<file path="src/rtl/rx_clkdiv_ratio_ctrl.sv">
// rx_clkdiv_ratio_ctrl: safe reconfiguration of the RX clock divider ratio.
// Decodes a one-hot prescale request, requires it to hold steady, waits for
// the divider to close its current output period, then freezes the divider
// for one cycle while the new ratio is committed.
module rx_clkdiv_ratio_ctrl #(
   parameter int unsigned Width         = 8,
   parameter int unsigned STABLE_CYCLES = 4,
   parameter int unsigned TIMEOUT       = 255
) (
   input  logic             CLK,
   input  logic             RST,
   input  logic [5:0]       Prescale,
   input  logic             Cfg_Req,
   input  logic             Div_Boundary,
   output logic [Width-1:0] Ratio,
   output logic             Div_En,
   output logic             Cfg_Ack,
   output logic             Cfg_Err,
   output logic             Busy
);

   localparam int unsigned SCW = $clog2(STABLE_CYCLES + 1);
   localparam int unsigned TCW = $clog2(TIMEOUT + 1);
   localparam int unsigned DW  = 4;

   typedef enum logic [1:0] {
      IDLE     = 2'd0,
      STABLE   = 2'd1,
      WAIT_BND = 2'd2,
      APPLY    = 2'd3
   } state_t;

   state_t           state;
   logic [5:0]       pending;
   logic [SCW-1:0]   stab_cnt;
   logic [TCW-1:0]   tmo_cnt;
   logic [DW-1:0]    req_dec;
   logic [DW-1:0]    pend_dec;

   // One-hot prescale code to ratio; zero marks an invalid code.
   function automatic logic [DW-1:0] decode(input logic [5:0] code);
      logic [DW-1:0] r;
      case (code)
         6'b100000: r = DW'(1);
         6'b010000: r = DW'(2);
         6'b001000: r = DW'(4);
         6'b000100: r = DW'(8);
         default:   r = DW'(0);
      endcase
      return r;
   endfunction

   // Decode of the live request and of the latched pending code.
   always_comb begin
      req_dec  = decode(Prescale);
      pend_dec = decode(pending);
   end

   // Control FSM with registered outputs.
   always_ff @(posedge CLK) begin
      if (RST) begin
         state    <= IDLE;
         pending  <= '0;
         stab_cnt <= '0;
         tmo_cnt  <= '0;
         Ratio    <= Width'(1);
         Div_En   <= 1'b0;
         Cfg_Ack  <= 1'b0;
         Cfg_Err  <= 1'b0;
         Busy     <= 1'b0;
      end else begin
         Cfg_Ack <= 1'b0;
         Cfg_Err <= 1'b0;
         case (state)
            IDLE: begin
               Div_En <= 1'b1;
               Busy   <= 1'b0;
               if (Cfg_Req) begin
                  pending <= Prescale;
                  if (req_dec == '0) begin
                     Cfg_Err <= 1'b1;
                  end else if (Width'(req_dec) == Ratio) begin
                     Cfg_Ack <= 1'b1;
                  end else begin
                     state    <= STABLE;
                     stab_cnt <= '0;
                     Busy     <= 1'b1;
                  end
               end
            end
            STABLE: begin
               // Any wobble of the requested code aborts the request.
               if (Prescale != pending) begin
                  Cfg_Err  <= 1'b1;
                  Busy     <= 1'b0;
                  stab_cnt <= '0;
                  state    <= IDLE;
               end else if (stab_cnt == SCW'(STABLE_CYCLES - 1)) begin
                  stab_cnt <= '0;
                  tmo_cnt  <= '0;
                  state    <= WAIT_BND;
               end else begin
                  stab_cnt <= stab_cnt + SCW'(1);
               end
            end
            WAIT_BND: begin
               // A boundary on the last allowed cycle still commits.
               if (Div_Boundary) begin
                  Div_En <= 1'b0;
                  state  <= APPLY;
               end else if (tmo_cnt == TCW'(TIMEOUT - 1)) begin
                  Cfg_Err <= 1'b1;
                  Busy    <= 1'b0;
                  tmo_cnt <= '0;
                  state   <= IDLE;
               end else begin
                  tmo_cnt <= tmo_cnt + TCW'(1);
               end
            end
            APPLY: begin
               Ratio   <= Width'(pend_dec);
               Cfg_Ack <= 1'b1;
               Div_En  <= 1'b1;
               Busy    <= 1'b0;
               tmo_cnt <= '0;
               state   <= IDLE;
            end
            default: begin
               state <= IDLE;
            end
         endcase
      end
   end

endmodule

</file>
<file path="config.mk">
export PLATFORM = ihp-sg13g2
export DESIGN_NAME = rx_clkdiv_ratio_ctrl
export DESIGN_NICKNAME = d
export VERILOG_FILES = /design/src/rtl/rx_clkdiv_ratio_ctrl.sv
export SDC_FILE = /design/constraint.sdc
export NUM_CORES = 1
export LEC_CHECK = 0
export BUFFER_PORTS_ARGS = -buffer_cell sg13g2_buf_2
export CORE_MARGIN = 24
export CORE_UTILIZATION = 45
export CTS_BUF_LIST = sg13g2_buf_4 sg13g2_buf_8 sg13g2_buf_16
export DETAILED_ROUTE_END_ITERATION = 7
export MAX_ROUTING_LAYER = Metal4
export PLACE_DENSITY = 0.7
export RECOVER_POWER = 25
export SETUP_SLACK_MARGIN = 0.2
export SYNTH_ARGS = -nofsm -noshare
export SYNTH_HDL_FRONTEND = slang
export SYNTH_SLANG_ARGS = --single-unit
export TNS_END_PERCENT = 100
</file>
<file path="constraint.sdc">
create_clock -name CLK -period 2.31 [get_ports CLK]
set_clock_uncertainty 0.15 [all_clocks]
set_input_delay 0 -clock CLK [delete_from_list [all_inputs] [get_ports CLK]]
set_output_delay 0 -clock CLK [all_outputs]
set_load 0.02 [all_outputs]
</file>
==> results of run 1 <==
## cell families after synthesis
family,share of synthesized area (%)
XOR/XNOR,3.289
flip-flops,42.81
AND/OR/NAND/NOR,30.59
multiplexers,1.233
other,0.4698
buffers and inverters,6.753
AO/OA/AOI/OAI,14.85
## worst max-delay path: stages
cell and delay (ns):
dlygate4sd3_1 0.36, buf_2 0.12, xnor2_1 0.10, nand4_1 0.10, nor2_2 0.08, a221oi_1 0.49, mux2_2 0.23
## cell usage in the layout (no fill, tap or decap), types with 7 or more instances in the layout
cell type	netlist	final
a21oi_1	17	17
buf_1	7	14
buf_2	0	9
dfrbpq_1	27	27
dlygate4sd3_1	0	8
inv_1	11	12
nand2_1	26	26
nand2b_1	7	7
nand4_1	8	8
nor2_1	22	22
nor2b_1	11	11
o21ai_1	20	20
tiehi	1	27
## layer usage
| metal | share of wire (%) | up-vias |
|---|---|---|
| Metal2 | 54 | 666 |
| Metal4 | 1.6 | 0 |
| Metal3 | 44 | 22 |
| Metal1 | - | 821 |
| Metal5 | 0 | - |
## cell type report
cell class	count	area [µm²]
inverter	11	59.88
fill	388	3010
clock buffer	5	72.58
timing repair buffer	31	313.9
multi-input combinational	161	1544
tie	31	225.0
sequential	27	1323
clock inverter	1	5.443
## final timing paths
| kind | cells after the start | from | to |
|---|---|---|---|
| setup / recovery | 7 | Prescale[4] | tmo_cnt[0] |
| hold / removal | 4 | Prescale[2] | pending[2] |
| setup reg to reg | 5 | state[1] | tmo_cnt[0] |
| hold reg to reg | 2 | Div_En | Div_En |
## sequential cells by signal, summed over array words and instances, names as in the netlist
name / flops
tmo_cnt: 8
Busy: 1
pending: 6
Cfg_Ack: 1
Ratio: 4
Div_En: 1
state: 2
Cfg_Err: 1
stab_cnt: 3
## power by group through the flow
stage                     Sequential [µW]  Combinational, µW  Clock, µW
after floorplan                       652               46.7          0
after global placement                652               59.7          0
after detailed placement              652               60.1          0
after CTS                             643               68.5        191
after global routing                  642               76.4        210
final                                 643               69.0        185
## through the flow
stage | power (µW) | cell area [µm²] | hold WS, ns | setup WS [ns]
after floorplan | 698.7 | 3300 | -0.04424 | 1.093
after global placement | 711.6 | 3349 | 0.003388 | 0.8303
after detailed placement | 712.2 | 3349 | 0.004090 | 0.8321
after CTS | 902.5 | 3558 | 0.004965 | 0.7610
after global routing | 928.2 | 3544 | 0.03256 | 0.6635
final | 897.0 | 3544 | 0.01290 | 0.7590
==> key figures, run 1 <==
Clock tree
  – Cts repair resizes: 0
  – Setup bufs post-CTS: 0
  – Root buffer cell: buf_4
  – Post-CTS Hold Fix Bufs: 8
  – CTS buffer count: 5
  – # H-tree levels: 2
  – CTS tree: done
  – CTS Buffer Depth: 2
  – Clk sink count: 27
  – Reg clk slew, reported paths: 0.05 ns
  – Insertion delay to the later sink of the worst-skew pair: 0.20 ns

Power
  – Sequential Power Share: between 70% and 80%
  – Switch share: 16.51%
  – Comb pwr share: 7.7%
  – P_leak: 0.1993 µW
  – P per Cell Area: approximately 250 nW/µm²
  – Internal: 748.7 µW
  – Peak VDD IR: 0.001637 V
  – Switching power: 148.1 µW
  – Clock power share: 20.6%

Setup path
  – Reg2Reg Setup Slack: ~0.8 ns
  – Crit Path Class: in2reg
  – Endpoint class of the critical path: register
  – Crit path DAT: 1.48 ns
  – Crit path max fanout: 8
  – Worst Path Required: 2.24 ns
  – Critical path launch point type: input pin

Timing
  – Max-fanout violation count: 0
  – Min Clock Period, post-route: 1.551 ns
  – Slew Limit Fails: 0
  – Final setup fails: 0
  – Setup TNS: 0 ns
  – Hold Vio Cnt, Final: 0
  – Slew headroom: 77.06%
  – Slew @ Worst Pin: 0.5751 ns
  – RSZ-0062 raised after global routing: no
  – Tcrit/Tclk final: 67.14%
  – Fmax: 644.7 MHz

Die
  – Site Rows: 21
  – Core Footprint: 6554 µm²
  – Die ar.: ~17,000 µm²
  – Die Span Y: about 130 µm
  – Starting density of the core: a little under half
  – Tap cells: 0
  – Ports: 22
  – Die Width: about 130 µm

Yosys
  – Post-synth cell types: 35
  – Synth area leaders: dfrbpq_1, nand2_1, o21ai_1, nor2_1, a21oi_1
  – Top_reg_cell synth: dfrbpq_1
  – Synth top area share: 42.81%
  – Flops & latches, synth: 27
  – Mean post-synth cell area: approximately 15 µm²
  – Synth top cells by count: dfrbpq_1, nand2_1, nor2_1
  – Cell Area, Synth: a little over 3000 µm²
  – Post-synthesis cell count: 212
  – YS warnings: 1
  – Most frequent cell after synthesis: dfrbpq_1
  – Post-synth top area cell: dfrbpq_1
  – Register area share after synthesis: 42.81%

Global route
  – Routing usage on Metal4: 0%
  – GRT Overall Usage: 5.943%
  – GRT Residual Overflow: 0
  – Initial antenna violation count: 0
  – Vias in the first global route: about 1,500
  – Metal2 usage: 10.93%
  – Most Crowded Layer GR: Metal2
  – First-pass GRT wire length: between 8 and 9 mm
  – Metal3 Resource Use GR: 6.673%
  – Largest net degree at the start of global routing: 9

Routing
  – # DRC: 0
  – First DRT Iteration DRCs: 57
  – Antenna-violating nets left: 0
  – Detail Route Metal3 WL: 2.362 mm
  – WL Metal4: 85 µm
  – Final wirelength: approximately 5.4 mm
  – Via count: 1,509
  – Routed len/inst: 20.10 µm
  – WL Metal2: 2.920 mm
  – DR vias/cell: 5.652
  – Drt first pass iters: 4

Cells and area
  – ANT cells: 0
  – P&R area growth vs syn: 14.68%
  – Nets: 278
  – Final cell count without fillers: 267
  – Layout cell share with drive strength beyond 1: 8.240%
  – Core Util, Final: 54.07%

Placed design
  – Dpl hpwl: 4.133 mm
  – Dpl cells: 253
  – RD Place Congestion: 0.5979
  – IO buf count: 17

Outcome
  – Outcome: completed

Hold path
  – Worst Hold Class: in2reg

Flow run
  – Max cap viols: 0
(Power assumes the default switching activity.)
==> run 2: changes to the inputs <==
clock period = 1.6 ns   (was 2.31 ns; I/O delays follow)
==> run 2 against run 1 <==
  * Setup slack got worse by 0.47 ns
  * Sequential power up 45%
  * Combinational power grew 52%
  * Final area is 3.2% higher
  * Routed wire length increased by 4.1%
  * Sequential cell count is the same
  * Final cell count rose by 4.5%
  * Global-route usage rose by 0.16 points
  * First-iteration DRC count rose by 61%
  * Highest routed layer unchanged
==> key figures, run 2 (same netlist as run 1, synthesis figures left out) <==
Outcome
  – Outcome: completed

Cells and area
  – Final cell count without fillers: about 280
  – P&R area growth vs syn: 18.38%
  – Most frequent cells in the layout: tiehi, nand2_1, dfrbpq_1, buf_1, nor2_1
  – Multi-input logic area: 1548 µm²
  – Register Area: 1330 µm²
  – ANT cells: 0
  – Number of flip-flops in the largest register: 8
  – Core Util, Final: 55.81%
  – Layout cell share with drive strength beyond 1: 10.39%
  – Largest register by flop count: tmo_cnt
  – Nets: 290
  – Final instance area: 3658 µm²
  – Largest regs: tmo_cnt (8), pending (6), Ratio (4)
  – FILL cells: 402
  – Leading cell type in the layout, fill and taps excluded: tiehi

Die
  – Site Rows: 21
  – Ports: 22
  – Starting density of the core: 47.15%
  – Tap cells: 0
  – Die ar.: 17,130 µm²
  – Die Width: 130.9 µm
  – Die Span Y: roughly 130 µm
  – Core Footprint: 6554 µm²

Timing
  – RSZ-0062 raised after global routing: yes
  – Slew Limit Fails: 0
  – Setup slack after layout: 0.2891 ns
  – Slew @ Worst Pin: 0.2117 ns
  – Max-fanout violation count: 0
  – Tcrit/Tclk final: slightly above 80%
  – Fmax: 762.8 MHz
  – Slew headroom: 91.56%
  – Final setup fails: 0
  – Hold Vio Cnt, Final: 0
  – Setup TNS: 0 ns
  – Min Clock Period, post-route: 1.311 ns

Power
  – Peak VDD IR: 0.002654 V
  – P_leak: 0.1891 µW
  – P per Cell Area: 353.8 nW/µm²

Clock tree
  – # H-tree levels: 2
  – Reg clk slew, reported paths: 0.04 ns
  – CTS tree: done
  – CTS buffer count: 5
  – Clk sink count: 27
  – Insertion delay to the later sink of the worst-skew pair: 0.20 ns
  – CTS Buffer Depth: 2
  – Root buffer cell: buf_4

Global route
  – First-pass GRT wire length: between 8 and 9 mm
  – Most Crowded Layer GR: Metal2
  – Initial antenna violation count: 0
  – Vias in the first global route: 1,515
  – GRT Residual Overflow: 0
  – Metal2 usage: between 10% and 20%
  – Largest net degree at the start of global routing: 9
  – Metal3 Resource Use GR: about 6.8%
  – GRT Overall Usage: 6.104%
  – Routing usage on Metal4: 0.2654%

Routing
  – First DRT Iteration DRCs: 92
  – Routed len/inst: 20.03 µm
  – Via count: between 1,500 and 2,000
  – Drt first pass iters: 4
  – DR vias/cell: 5.609
  – WL Metal4: 220 µm
  – Antenna-violating nets left: 0
  – # DRC: 0
  – Final wirelength: 5.589 mm
  – WL Metal2: 2.938 mm
  – Detail Route Metal3 WL: 2.429 mm

Setup path
  – Critical path launch point type: register
  – Crit path max fanout: 4
  – Crit path DAT: 1.21 ns
  – Crit Path Class: reg2reg
  – Worst Path Required: around 1.5 ns
  – Endpoint class of the critical path: register

Placed design
  – IO buf count: 17
  – Setup WS pre-CTS: approximately 0.18 ns
  – Dpl hpwl: 4.079 mm
  – Dpl cells: 255
  – Placed inst area: 3364 µm²
  – RD Place Congestion: 0.5980

Flow run
  – Max cap viols: 0

Hold path
  – Worst Hold Class: in2reg
-- run 2: changes by cell type in the layout (fill, tap and decap cells not counted) --
cell,before,now
nand2_1,26,25
buf_2,9,10
nand2_2,1,2
dfrbpq_2,0,4
buf_1,14,23
dlygate4sd2_1,0,1
dfrbpq_1,27,23
buf_4,5,6
-- run 2: area by class of cell --
cell class              instances  share of cell area [%]
multi-input cells             161                   42.31
flip-flops and latches         27                   36.36
repair buffers                 43                   11.41
tie cells                      31                   6.151
clock buffers                   5                   1.984
inverters                      11                   1.637
clock inverters                 1                  0.1488
-- run 2: worst paths after layout --
| kind | start | end | slack [ns] | cells after the start |
|---|---|---|---|---|
| worst min-delay path | Prescale[0] | stab_cnt[1] | 0.1 | 6 |
| worst max-delay path | pending[1] | stab_cnt[1] | 0.29 | 6 |
| worst min register to register | Div_En | Div_En | 0.14 | 2 |
| worst max register to register | pending[1] | stab_cnt[1] | 0.29 | 6 |
-- run 2: layer usage --
metal / part of all wire (%) / vias up
Metal3: 43 / 36
Metal4: 3.9 / 0
Metal2: 53 / 684
Metal1: - / 845
Metal5: 0 / -
-- run 2: repair_timing --
action | 4_1_cts | 5_1_grt
pin swaps | 1 | 6
hold endpoints to repair | 21 | 0
endpoints found under the setup margin | 8 | 13
resized for setup | 1 | 7
cloned | 0 | 0
setup buffers | 2 | 7
hold buffers | 9 | 0
-- run 2: critical path: stages, from the launching register on --
cell      delay (ns)
dfrbpq_1        0.21
xnor2_1         0.11
nand4_1         0.20
buf_1           0.12
nor3_2          0.13
nand3b_1        0.11
a221oi_1        0.14
-- run 2: power breakdown --
| part | internal, µW | switching, µW |
|---|---|---|
| Sequential | 923 | 7.37 |
| Combinational | 45.8 | 59.2 |
| Clock | 118 | 141 |
-- run 2: stage by stage --
stage / power (µW) / hold slack [ns]
floorplan: 1009 / -0.04424
global placement: 1027 / 0.09112
detailed placement: 1029 / 0.09077
CTS: 1300 / 0.09804
global route: 1343 / 0.1220
finish: 1294 / 0.09724
